$ cat src/rtl/hamming_rx_serial.sv
// Serial receiver for Hamming(7,4) codewords framed as start / 7 code bits / stop.
// Optional build macro: HAMMING_RX_CORRECT_EN enables single-bit correction of data_o.
module hamming_rx_serial #(
  parameter int unsigned CLKS_PER_BIT = 16
) (
  input  logic       clk_i,
  input  logic       rst_n_i,
  input  logic       serial_i,
  output logic [3:0] data_o,
  output logic       valid_o,
  output logic [2:0] syndrome_o,
  output logic       error_o,
  output logic       frame_err_o
);

  localparam int unsigned CNT_W = (CLKS_PER_BIT > 2) ? $clog2(CLKS_PER_BIT) : 1;
  localparam logic [CNT_W-1:0] HALF_LAST = CNT_W'(CLKS_PER_BIT / 2 - 1);
  localparam logic [CNT_W-1:0] FULL_LAST = CNT_W'(CLKS_PER_BIT - 1);

  typedef enum logic [2:0] {
    ST_IDLE,
    ST_START,
    ST_DATA,
    ST_STOP,
    ST_OUT
  } state_e;

  logic [1:0]       sync_q, sync_d;
  logic             rx;
  state_e           state_q, state_d;
  logic [CNT_W-1:0] cnt_q, cnt_d;
  logic [2:0]       bit_q, bit_d;
  logic [6:0]       code_q, code_d;
  logic [3:0]       data_q, data_d;
  logic [2:0]       syn_q, syn_d;
  logic             err_q, err_d;
  logic             valid_q, valid_d;
  logic             ferr_q, ferr_d;

  logic [2:0]       syn;
  logic [6:0]       fixed;

  // two-stage synchronizer input; the line idles high
  always_comb begin
    sync_d = {sync_q[0], serial_i};
  end

  assign rx = sync_q[1];

  // syndrome of the received word; bit k-1 of code_q holds position k
  always_comb begin
    syn[0] = code_q[0] ^ code_q[2] ^ code_q[4] ^ code_q[6];
    syn[1] = code_q[1] ^ code_q[2] ^ code_q[5] ^ code_q[6];
    syn[2] = code_q[3] ^ code_q[4] ^ code_q[5] ^ code_q[6];
  end

  // codeword used for data extraction (corrected or raw)
  always_comb begin
`ifdef HAMMING_RX_CORRECT_EN
    fixed = code_q;
    if (syn != 3'd0) begin
      fixed = code_q ^ (7'd1 << (syn - 3'd1));
    end
`else
    fixed = code_q;
`endif
  end

  // frame FSM: next state, bit capture and output register updates
  always_comb begin
    state_d = state_q;
    cnt_d   = cnt_q;
    bit_d   = bit_q;
    code_d  = code_q;
    data_d  = data_q;
    syn_d   = syn_q;
    err_d   = err_q;
    valid_d = 1'b0;
    ferr_d  = 1'b0;
    case (state_q)
      ST_IDLE: begin
        if (!rx) begin
          state_d = ST_START;
          cnt_d   = '0;
          bit_d   = '0;
        end
      end
      ST_START: begin
        if (cnt_q == HALF_LAST) begin
          cnt_d   = '0;
          bit_d   = '0;
          state_d = rx ? ST_IDLE : ST_DATA;
        end else begin
          cnt_d = cnt_q + CNT_W'(1);
        end
      end
      ST_DATA: begin
        if (cnt_q == FULL_LAST) begin
          cnt_d          = '0;
          code_d[bit_q]  = rx;
          bit_d          = bit_q + 3'd1;
          if (bit_q == 3'd6) begin
            state_d = ST_STOP;
          end
        end else begin
          cnt_d = cnt_q + CNT_W'(1);
        end
      end
      ST_STOP: begin
        if (cnt_q == FULL_LAST) begin
          cnt_d = '0;
          if (rx) begin
            state_d = ST_OUT;
          end else begin
            ferr_d  = 1'b1;
            state_d = ST_IDLE;
          end
        end else begin
          cnt_d = cnt_q + CNT_W'(1);
        end
      end
      ST_OUT: begin
        data_d  = {fixed[6], fixed[5], fixed[4], fixed[2]};
        syn_d   = syn;
        err_d   = |syn;
        valid_d = 1'b1;
        state_d = ST_IDLE;
      end
      default: begin
        state_d = ST_IDLE;
      end
    endcase
  end

  // state and output registers with synchronous active-low reset
  always_ff @(posedge clk_i) begin
    if (!rst_n_i) begin
      sync_q  <= '1;
      state_q <= ST_IDLE;
      cnt_q   <= '0;
      bit_q   <= '0;
      code_q  <= '0;
      data_q  <= '0;
      syn_q   <= '0;
      err_q   <= 1'b0;
      valid_q <= 1'b0;
      ferr_q  <= 1'b0;
    end else begin
      sync_q  <= sync_d;
      state_q <= state_d;
      cnt_q   <= cnt_d;
      bit_q   <= bit_d;
      code_q  <= code_d;
      data_q  <= data_d;
      syn_q   <= syn_d;
      err_q   <= err_d;
      valid_q <= valid_d;
      ferr_q  <= ferr_d;
    end
  end

  assign data_o      = data_q;
  assign syndrome_o  = syn_q;
  assign error_o     = err_q;
  assign valid_o     = valid_q;
  assign frame_err_o = ferr_q;

endmodule

$ cat config.mk
export PLATFORM = ihp-sg13g2
export DESIGN_NAME = hamming_rx_serial
export DESIGN_NICKNAME = d
export VERILOG_FILES = /design/src/rtl/hamming_rx_serial.sv
export SDC_FILE = /design/constraint.sdc
export NUM_CORES = 1
export LEC_CHECK = 0
export ABC_AREA = 1
export BUFFER_PORTS_ARGS = -buffer_cell sg13g2_buf_2
export CAP_MARGIN = 20
export CORE_AREA = 25 25 104 107
export DETAILED_ROUTE_END_ITERATION = 6
export DIE_AREA = 0 0 129 132
export HOLD_SLACK_MARGIN = 0.15
export PLACE_DENSITY = 0.74
export SLEW_MARGIN = 25
export SYNTH_ARGS = -nofsm -noshare
export SYNTH_HDL_FRONTEND = slang
export SYNTH_SLANG_ARGS = --single-unit
$ cat constraint.sdc
create_clock -name clk_i -period 1 [get_ports clk_i]
set_input_delay 0.2 -clock clk_i [delete_from_list [all_inputs] [get_ports clk_i]]
set_output_delay 0.2 -clock clk_i [all_outputs]
set_load 0.03 [all_outputs]
Word-level counts from Yosys, hierarchy flattened
Index checks and enable logic that the tools add are counted.

word-level totals
  bits of input ports = 3
  memories = 0
  output and inout bits = 10
  register bits = 29
  logic and storage cells = 67
  latch bits = 0
  bits in read-only memories = 0
  RAM bits = 0

cells by class
  eq/ne operators = 12
  bitwise gates (word level) = 9
  reduce and logical (&&, ||, !) cells = 11
  add/sub/neg operators = 2
  div/mod/pow operators = 0
  shift operators = 0
  $lt $le $gt $ge = 2
  multipliers = 0
  muxes and demuxes = 21

operator list
  operator                                                    number
  2-to-1 mux 3 bit                                            9
  2-to-1 mux 4 bit                                            3
  case mux 3 bit (4 select lines)                             1
  case mux 4 bit (3 select lines)                             1
  inequality test 2 bit, second input constant                5
  case mux 3 bit (3 select lines)                             1
  bitwise XOR 1 bit                                           9
  bitwise mux 7 bit                                           1
  == test 3 x 2 -> 1 bit, second input constant               2
  == test 3 bit, second input constant                        2
  nonzero test 3 bit                                          2
  AND reduction 5 bit                                         1
  adder 4 x 1 -> 4 bit, second input constant                 1
  == test 4 x 3 -> 1 bit, second input constant               1
  == test 4 bit, second input constant                        1
  less-than comparator 3 x 4 -> 1 bit, second input constant  1
  AND reduction 2 bit                                         2
  AND reduction 4 bit                                         1
  adder 3 x 1 -> 3 bit, second input constant                 1
  demux 1 bit (select 3 bit)                                  1
  == test 3 x 1 -> 1 bit, second input constant               1
  >= comparator 3 x 1 -> 1 bit, second input constant         1
  zero test 3 bit                                             1
  2-to-1 mux 1 bit                                            3
  other kinds (5)                                             5

Logic depth before layout (Yosys ltp)
Gate-level depths: netlist of run 1.

  word-level depth = 5
  gate-level depth with buffers = 9
  gate-level depth less buffers = 9

Worst setup path after synthesis of run 1
No wires, ideal clock.

  path kind = register to register
  start point = reg cnt_q[0]
  end point = reg code_q[4]
  setup time = 0.119 ns
  data required time = 0.881 ns
  cell stages (with the launch flop) = 8
  slack = 0.111 ns
  buffers on the path = 0
  arrival = 0.770 ns
  period minus slack after synthesis = 0.889 ns
  cells stage by stage = dfrbpq_1 > nand2_2 > nor3_2 > nand2_2 > nor2_2 > nand3_1 > nand2_1 > nor2_1

on the way
  word-level cells in the longest chain between the ends = 2

RTL lines
  element                        line  RTL
  from (decl)                    31    logic [CNT_W-1:0] cnt_q, cnt_d;
  from (signal assigned)         151   cnt_q <= cnt_d;
  == test 4 bit                  98    if (cnt_q == FULL_LAST) begin
  AND reduction 2 bit (no line)  --
  to (signal assigned)           153   code_q <= code_d;
  to (decl)                      33    logic [6:0] code_q, code_d;

No other way between the ends.
A chain may end at the register's enable or synchronous reset.

Worst setup path in the final report of run 1
Same ends and word-level chain as after synthesis.

==> results.toml, run 1 <==
[setup_path]
crit_chain = "nand2_2 > nor3_2 > nand2_2 > buf_4 > nor2_2 > nand3_1 > nand2_1 > nor2_1"
slowest_delay_ns = 0.19
cp-end-kind = "register"
arrival_ns = 1.09
cp_slowest_cell = "dfrbpq_2"
crit_buf_inv = 1
cp_max_fo = 8
worst-setup-path-type = "register to register"
required_ns = 1.10
cp_top_family = "simple AND/OR/NAND/NOR gates"
critPathLaunchType = "register"
critPathMostFrequentCell = "nand2_2"

[route]
wl_metal3_um = 1790
metal4_length_um = 78
first_iter_violations = 44
metal2Wirelength_um = 2620
avgRoutedWirePerCell_um = 17.7
final_antenna_net_count = 0
wl_um = 4490
dr.pass1.iters = 4
num_vias = 1322
via_per_inst = 5.20
drc = 0

[placed_design]
hpwl_um = 3500
gp_congestion = 0.448
placed_area_sq_mm = 0.00315
placed_cells = 233
pre_cts_ws_ns = 0.0320
portBuffers = 12

[floorplan]
die_h_um = 132
core_sq_mm = 0.00621
num_rows = 21
ios = 13
fp.dieW_um = 129
initial_core_util_pct = 44.0
nWellTaps = 0
dieArea_sq_mm = 0.0170

[sta]
relSlewSlack_pct = 90.0
hold_viol = 0
slew_viol_final = 0
setup_ws_ns = 0.0157
fin_hold_ws_ns = 0.180
worstMarginPinSlew_ns = 0.250
max_freq_ghz = 1.02
post-route-period-util_pct = 98.4
rsz0062_at_grt = "yes"
skew_ns = 0.00346
finalCriticalPeriod_ns = 0.984
tns_ns = 0
drv_fanout = 0
setup_viol = 0

[run]
maxCapViolCount = 0

[clock_network]
clock_sinks = 29
clkLatencyLatePin_ns = 0.22
clockBufferDepth = 2
cts_tree = "done"
clk_pin_slew_ns = 0.04
numCtsBuffers = 9
cts-root-buf = "buf_4"
htree_levels = 3

[cells_and_area]
area_growth_pct = 24.7
fin_util_pct = 54.9
fin_nets = 256
drive_gt1_share_pct = 19.3
fin_cells = 254
n_fill_cell = 376
diodes = 0
final_area_sq_mm = 0.00341

[power_and_ir_drop]
p_leak_nw = 184
design_power_total_mw = 3.18
powerDensity_mw_per_mm2 = 933
ir_drop_uv = 5060

[outcome]
status = "finished clean"

[logic_synthesis]
synthMuxAreaShare_pct = 0
synth-compound-area-share_pct = 12.2
synth_xor_area_share_pct = 4.25
yosysWarningCount = 1
ys_types = 24
syn_avg_cell_area_sq_um = 15.1
ys_ff_latch = 29
synth_cells = 181
synth-simple-area-share_pct = 24.4
syn_area_sq_mm = 0.00273
synth_comb_area_leader = "simple AND/OR/NAND/NOR gates"
ys_seq_area_share_pct = 52.0

[grt]
grt_pass1_vias = 1309
grt_pass1_wl_um = 7140
track_usage_pct = 3.82
grt_start_max_net_pins = 9
antenna_found_initial = 0
grt_overflow = 0

[hold_path]
hold_class = "input pin to register"
area by class of cell:
type,count,area (sq um),area share (%)
Multi-Input combinational cell,121,1140,33.5
Sequential cell,29,1430,41.8
Clock buffer,9,131,3.83
Tie cell,29,210,6.17
Inverter,26,156,4.58
Timing Repair Buffer,37,327,9.58
Clock inverter,3,16.3,0.479
where the power goes:
part	total [mW]	internal (mW)	switching, mW
logic	0.759	0.276	0.484
clock network	0.609	0.337	0.272
registers	1.81	1.73	0.0775
total	3.18	2.35	0.833
per-layer routing:
metal | GRT usage (%) | vias up | part of all wire [%]
Metal5 | 0 | - | 0
Metal4 | 0 | 0 | 1.7
Metal3 | 5.72 | 14 | 40
Metal2 | 9.99 | 581 | 58
Metal1 | - | 727 | -
cells by family after synthesis:
family          count (synthesis)
simple gates                   77
compound gates                 36
buf+inv                        30
flops                          29
xor+xnor                        8
other cells                     1
final timing paths:
| check | start | to | slack [ns] | cells after the start |
|---|---|---|---|---|
| worst max-delay path | cnt_q[0]$_SDFFE_PN0P_ | code_q[4]$_SDFFE_PN0P_ | 0.02 | 8 |
| worst min register to register | sync_q[0]$_SDFF_PN1_ | sync_q[1]$_SDFF_PN1_ | 0.27 | 1 |
| worst min-delay path | rst_n_i | state_q[0]$_SDFFE_PN0P_ | 0.18 | 3 |
| worst max register to register | cnt_q[0]$_SDFFE_PN0P_ | code_q[4]$_SDFFE_PN0P_ | 0.02 | 8 |
cell usage in the layout (no fill, tap or decap), types with 5 or more instances in the layout:
cell type,instances
a21oi_1,20
dfrbpq_1,26
xnor2_1,5
nor4_1,5
buf_2,14
buf_1,20
o21ai_1,13
nand2_1,17
inv_1,25
nand2_2,6
nand3_1,7
tiehi,29
buf_4,10
nor3_1,8
nor2_2,6
nor2_1,19
registers in the layout, summed over array words and instances, names as in the netlist, 2 cells and up:
signal / count
sync_q: 2
data_o: 4
cnt_q: 4
code_q: 7
syndrome_o: 3
bit_q: 3
state_q: 3
what timing repair did:
| item | in CTS | in global routing |
|---|---|---|
| resized for setup | 0 | 10 |
| setup buffers | 0 | 8 |
| hold endpoints to repair | 1 | 0 |
| hold buffers | 1 | 0 |
| setup endpoints to repair | 0 | 14 |
synth_stat cells:
cell      instances  area share (%)
buf_1             3            0.80
a21oi_1          21             7.0
nor3_1            9             3.0
inv_2             1            0.27
tiehi             1            0.27
nand2_1          17             4.5
nor4_1            5             2.0
a22oi_1           1            0.40
nor2b_1           3             1.0
xor2_1            3             1.6
xnor2_1           5             2.7
a21oi_2           1            0.53
nand4_1           1            0.40
nand2b_1          2            0.66
inv_1            23             4.6
inv_4             2            0.80
dfrbpq_1         29              52
nor3_2            2             1.2
buf_4             1            0.53
nand2_2           6             2.4
nor2_1           23             6.1
nand3_1           7             2.3
nor2_2            2            0.80
o21ai_1          13             4.3
worst register-to-register path, stage by stage, from the launching register on:
cell      delay [ns]
dfrbpq_2        0.19
nand2_2         0.07
nor3_2          0.15
nand2_2         0.08
buf_4           0.10
nor2_2          0.10
nand3_1         0.10
nand2_1         0.05
nor2_1          0.04
(Power assumes the default switching activity.)
==> run 2: changes to the inputs <==
- SETUP_SLACK_MARGIN: default -> 0.4
==> results.toml, run 2 (synthesis gave the netlist of run 1 again) <==
[floorplan]
initial_core_util_pct = 44.0
die_h_um = 132
ios = 13
core_sq_mm = 0.00621
num_rows = 21
dieArea_sq_mm = 0.0170
fp.dieW_um = 129
nWellTaps = 0

[setup_path]
reg2reg_to = "bit_q[0]$_SDFFE_PN0P_"
critPathMostFrequentCell = "nand2_2"
crit_buf_inv = 3
r2r_slack_ns = 0.002
worst-setup-path-type = "register to register"
reg2reg_from = "cnt_q[0]$_SDFFE_PN0P_"
cp_top_family = "simple AND/OR/NAND/NOR gates"
reg2regPathDepth = 8
crit_chain = "nand2_2 > nor3_2 > nand2_2 > buf_2 > nor2_2 > buf_1 > inv_2 > a21oi_2"
cp_max_fo = 5
slowest_delay_ns = 0.19
critPathLaunchType = "register"
required_ns = 1.09
arrival_ns = 1.09
cp-end-kind = "register"
cp_slowest_cell = "dfrbpq_2"

[cells_and_area]
diodes = 0
top_register = "code_q"
fin_nets = 279
drive_gt1_share_pct = 31.0
n_fill_cell = 310
multi_input_area_sq_mm = 0.00121
fin_util_pct = 62.5
mostFrequentLayoutCells = "buf_1, tiehi, inv_1, a21oi_1"
final_common_cell = "buf_1"
regArea_sq_mm = 0.00145
area_growth_pct = 41.9
fin_cells = 281
largest_register_ffs = 7

[grt]
grt_pass1_wl_um = 8090
track_usage_pct = 4.24
antenna_found_initial = 0
grt_overflow = 0
grt_pass1_vias = 1405
grt_start_max_net_pins = 9

[clock_network]
htree_levels = 3
clkLatencyLatePin_ns = 0.21
cts-root-buf = "buf_4"
clk_pin_slew_ns = 0.04
cts_tree = "done"
clock_sinks = 29
numCtsBuffers = 9
clockBufferDepth = 2

[sta]
finalCriticalPeriod_ns = 0.998
relSlewSlack_pct = 92.9
max_freq_ghz = 1.00
setup_ws_ns = 0.00240
hold_viol = 0
post-route-period-util_pct = 99.8
drv_fanout = 0
skew_ns = 0.00580
rsz0062_at_grt = "yes"
slew_viol_final = 0
worstMarginPinSlew_ns = 0.178
tns_ns = 0
setup_viol = 0

[placed_design]
gp_congestion = 0.445
pre_cts_ws_ns = 0.00895
portBuffers = 12
placed_cells = 230
hpwl_um = 3460

[route]
num_vias = 1448
dr.pass1.iters = 4
first_iter_violations = 49
via_per_inst = 5.15
avgRoutedWirePerCell_um = 18.6
final_antenna_net_count = 0
drc = 0
wl_um = 5240

[outcome]
status = "finished clean"

[hold_path]
hold_class = "input pin to register"
worstHoldPathCells = 3
min_to = "code_q[4]$_SDFFE_PN0P_"
min-delay-start = "rst_n_i"

[power_and_ir_drop]
p_leak_nw = 174
powerDensity_mw_per_mm2 = 890
ir_drop_uv = 7250

[run]
maxCapViolCount = 0
run 2: what timing repair did:
action                     in CTS  in global routing
setup buffers                  25                  9
pin swaps                      10                 13
setup endpoints to repair      37                 37
gates resized for setup        46                 20
hold endpoints to repair        1                  1
gates cloned                    0                  0
run 2: layout make-up:
cell class	instances	share of cell area, %
Inverter	26	4.53
Timing Repair Buffer	60	17.0
Sequential cell	29	37.3
Tie cell	29	5.42
Multi-Input combinational cell	121	31.2
Clock inverter	3	0.421
Clock buffer	13	4.11
run 2: worst reg2reg max path: cells and delay by family, from the launching register on:
kind                   cells  stage delay (ns)
AND/OR/NAND/NOR            4             0.40
flip-flops                 1             0.19
buffers and inverters      3             0.23
AO/OA/AOI/OAI              1             0.05
run 2: layer usage:
metal | vias to the layer above | wire, um | track usage [%]
Metal5 | - | 0 | 0
Metal2 | 640 | 3020 | 11.0
Metal4 | 0 | 160 | 0
Metal1 | 778 | - | -
Metal3 | 30 | 2060 | 6.41
run 2: report_power, final:
part	total [mW]	switching (mW)	internal [mW]
registers	1.82	0.0817	1.74
clock network	0.670	0.288	0.382
logic	0.965	0.592	0.372
run 2: worst max-delay path by stage:
stage | start | end | slack [ns] | cells after the start
global placement | cnt_q[0]$_SDFFE_PN0P_ | code_q[2]$_SDFFE_PN0P_ | 0.03 | 7
global route | cnt_q[0]$_SDFFE_PN0P_ | bit_q[0]$_SDFFE_PN0P_ | -0.07 | 8
detailed placement | cnt_q[0]$_SDFFE_PN0P_ | code_q[2]$_SDFFE_PN0P_ | 0.009 | 7
finish | cnt_q[0]$_SDFFE_PN0P_ | bit_q[0]$_SDFFE_PN0P_ | 0.002 | 8
floorplan | state_q[2]$_SDFFE_PN0P_ | code_q[4]$_SDFFE_PN0P_ | 0.13 | 8
CTS | cnt_q[0]$_SDFFE_PN0P_ | code_q[0]$_SDFFE_PN0P_ | 0.04 | 8
run 2: stage by stage:
step | instance area, sq um | hold WS [ns] | power, mW
after detailed placement | 3130 | 0.263 | 2.48
after global placement | 3130 | 0.257 | 2.47
after global routing | 3880 | 0.202 | 3.65
after CTS | 3710 | 0.137 | 3.31
after floorplan | 2990 | 0.253 | 2.33
final | 3880 | 0.208 | 3.45
==> run 3: changes to the inputs <==
- RECOVER_POWER: default -> 100
==> results.toml, run 3 (synthesis gave the netlist of run 1 again) <==
[setup_path]
r2r_slack_ns = 0.002
reg2regPathDepth = 8
cp-end-kind = "register"
slowest_delay_ns = 0.19
reg2reg_from = "cnt_q[0]$_SDFFE_PN0P_"
cp_max_fo = 5
critPathLaunchType = "register"
reg2reg_to = "bit_q[0]$_SDFFE_PN0P_"
crit_chain = "nand2_2 > nor3_2 > nand2_2 > buf_2 > nor2_2 > buf_1 > inv_2 > a21oi_2"
arrival_ns = 1.09
required_ns = 1.09
cp_slowest_cell = "dfrbpq_2"
critPathLaunch = "cnt_q[0]$_SDFFE_PN0P_"
endpoint = "bit_q[0]$_SDFFE_PN0P_"
worst-setup-path-type = "register to register"
critPathMostFrequentCell = "nand2_2"

[grt]
antenna_found_initial = 0
grt_overflow = 0
grt_start_max_net_pins = 9
grt_pass1_wl_um = 8090
grt_pass1_vias = 1405
track_usage_pct = 4.24

[clock_network]
cts-root-buf = "buf_4"
clkLatencyLatePin_ns = 0.22
clockBufferDepth = 2
htree_levels = 3
numCtsBuffers = 9
clk_pin_slew_ns = 0.04
clock_sinks = 29
cts_tree = "done"

[run]
maxCapViolCount = 0

[floorplan]
num_rows = 21
initial_core_util_pct = 44.0
core_sq_mm = 0.00621
dieArea_sq_mm = 0.0170
fp.dieW_um = 129
ios = 13
die_h_um = 132
nWellTaps = 0

[route]
avgRoutedWirePerCell_um = 18.6
final_antenna_net_count = 0
num_vias = 1439
metal4_length_um = 120
dr.pass1.iters = 4
wl_metal3_um = 2050
wl_um = 5240
via_per_inst = 5.12
metal2Wirelength_um = 3060
drc = 0
first_iter_violations = 47

[sta]
tns_ns = 0
worstMarginPinSlew_ns = 0.186
max_freq_ghz = 1.00
rsz0062_at_grt = "yes"
skew_ns = 0.00608
fin_hold_ws_ns = 0.205
post-route-period-util_pct = 99.8
slew_viol_final = 0
relSlewSlack_pct = 92.6
setup_viol = 0
finalCriticalPeriod_ns = 0.998
hold_viol = 0
setup_ws_ns = 0.00218
drv_fanout = 0

[cells_and_area]
drive_gt1_share_pct = 24.9
top_register = "code_q"
multi_input_area_sq_mm = 0.00120
final_common_cell = "buf_1"
largest_register_ffs = 7
n_fill_cell = 328
regArea_sq_mm = 0.00143
diodes = 0
fin_nets = 279
mostFrequentLayoutCells = "buf_1, tiehi, dfrbpq_1"
fin_util_pct = 61.2
area_growth_pct = 39.1

[hold_path]
hold_class = "input pin to register"

[placed_design]
pre_cts_ws_ns = 0.00895
hpwl_um = 3460
gp_congestion = 0.445
portBuffers = 12

[power_and_ir_drop]
ir_drop_uv = 7470
powerDensity_mw_per_mm2 = 904
p_leak_nw = 174

[outcome]
status = "finished clean"
==> run 3: worst max-delay path: cells and delay by family, from the launching register on <==
kind,cells,cell delay [ns]
buffers and inverters,3,0.23
AO/OA/AOI/OAI,1,0.05
AND/OR/NAND/NOR,4,0.40
flip-flops,1,0.19
==> run 3: repair_timing <==
| action | CTS | global route |
|---|---|---|
| setup buffers | 25 | 9 |
| resized for setup | 46 | 20 |
| pin swaps | 10 | 13 |
| endpoints found under the setup margin | 37 | 37 |
| hold endpoints to repair | 1 | 1 |
==> run 3: per-layer routing <==
| layer | vias to the layer above | share of wire (%) | track usage [%] |
|---|---|---|---|
| Metal5 | - | 0 | 0 |
| Metal2 | 633 | 59 | 11.0 |
| Metal4 | 0 | 2.3 | 0 |
| Metal1 | 781 | - | - |
| Metal3 | 25 | 39 | 6.41 |
==> run 3: power breakdown <==
group | internal, mW | switching, mW
Clock | 0.382 | 0.289
Sequential | 1.73 | 0.0815
Combinational | 0.364 | 0.586
Total | 2.48 | 0.957
==> run 3: worst min-delay path by stage <==
stage	startpoint	end	slack [ns]	cells past startpoint
2_1_floorplan	sync_q[0]$_SDFF_PN1_	sync_q[1]$_SDFF_PN1_	0.25	1
3_3_place_gp	sync_q[0]$_SDFF_PN1_	sync_q[1]$_SDFF_PN1_	0.26	1
3_5_place_dp	sync_q[0]$_SDFF_PN1_	sync_q[1]$_SDFF_PN1_	0.26	1
4_1_cts	serial_i	sync_q[0]$_SDFF_PN1_	0.14	2
5_1_grt	rst_n_i	state_q[1]$_SDFFE_PN0P_	0.20	3
6_report	rst_n_i	code_q[4]$_SDFFE_PN0P_	0.20	3
==> run 3: layout make-up <==
class	instances	share of cell area [%]
multi-input cells	121	31.7
clock buffers	13	4.20
tie cells	29	5.53
clock inverters	3	0.429
repair buffers	60	15.9
inverters	26	4.63
flip-flops and latches	29	37.6
==> run 3: metrics by stage <==
stage	instance area (sq um)	power, mW	std cells
6_report	3800	3.44	281
5_1_grt	3800	3.64	281
4_1_cts	3710	3.31	271
3_5_place_dp	3130	2.48	230
3_3_place_gp	3130	2.47	230
2_1_floorplan	2990	2.33	209
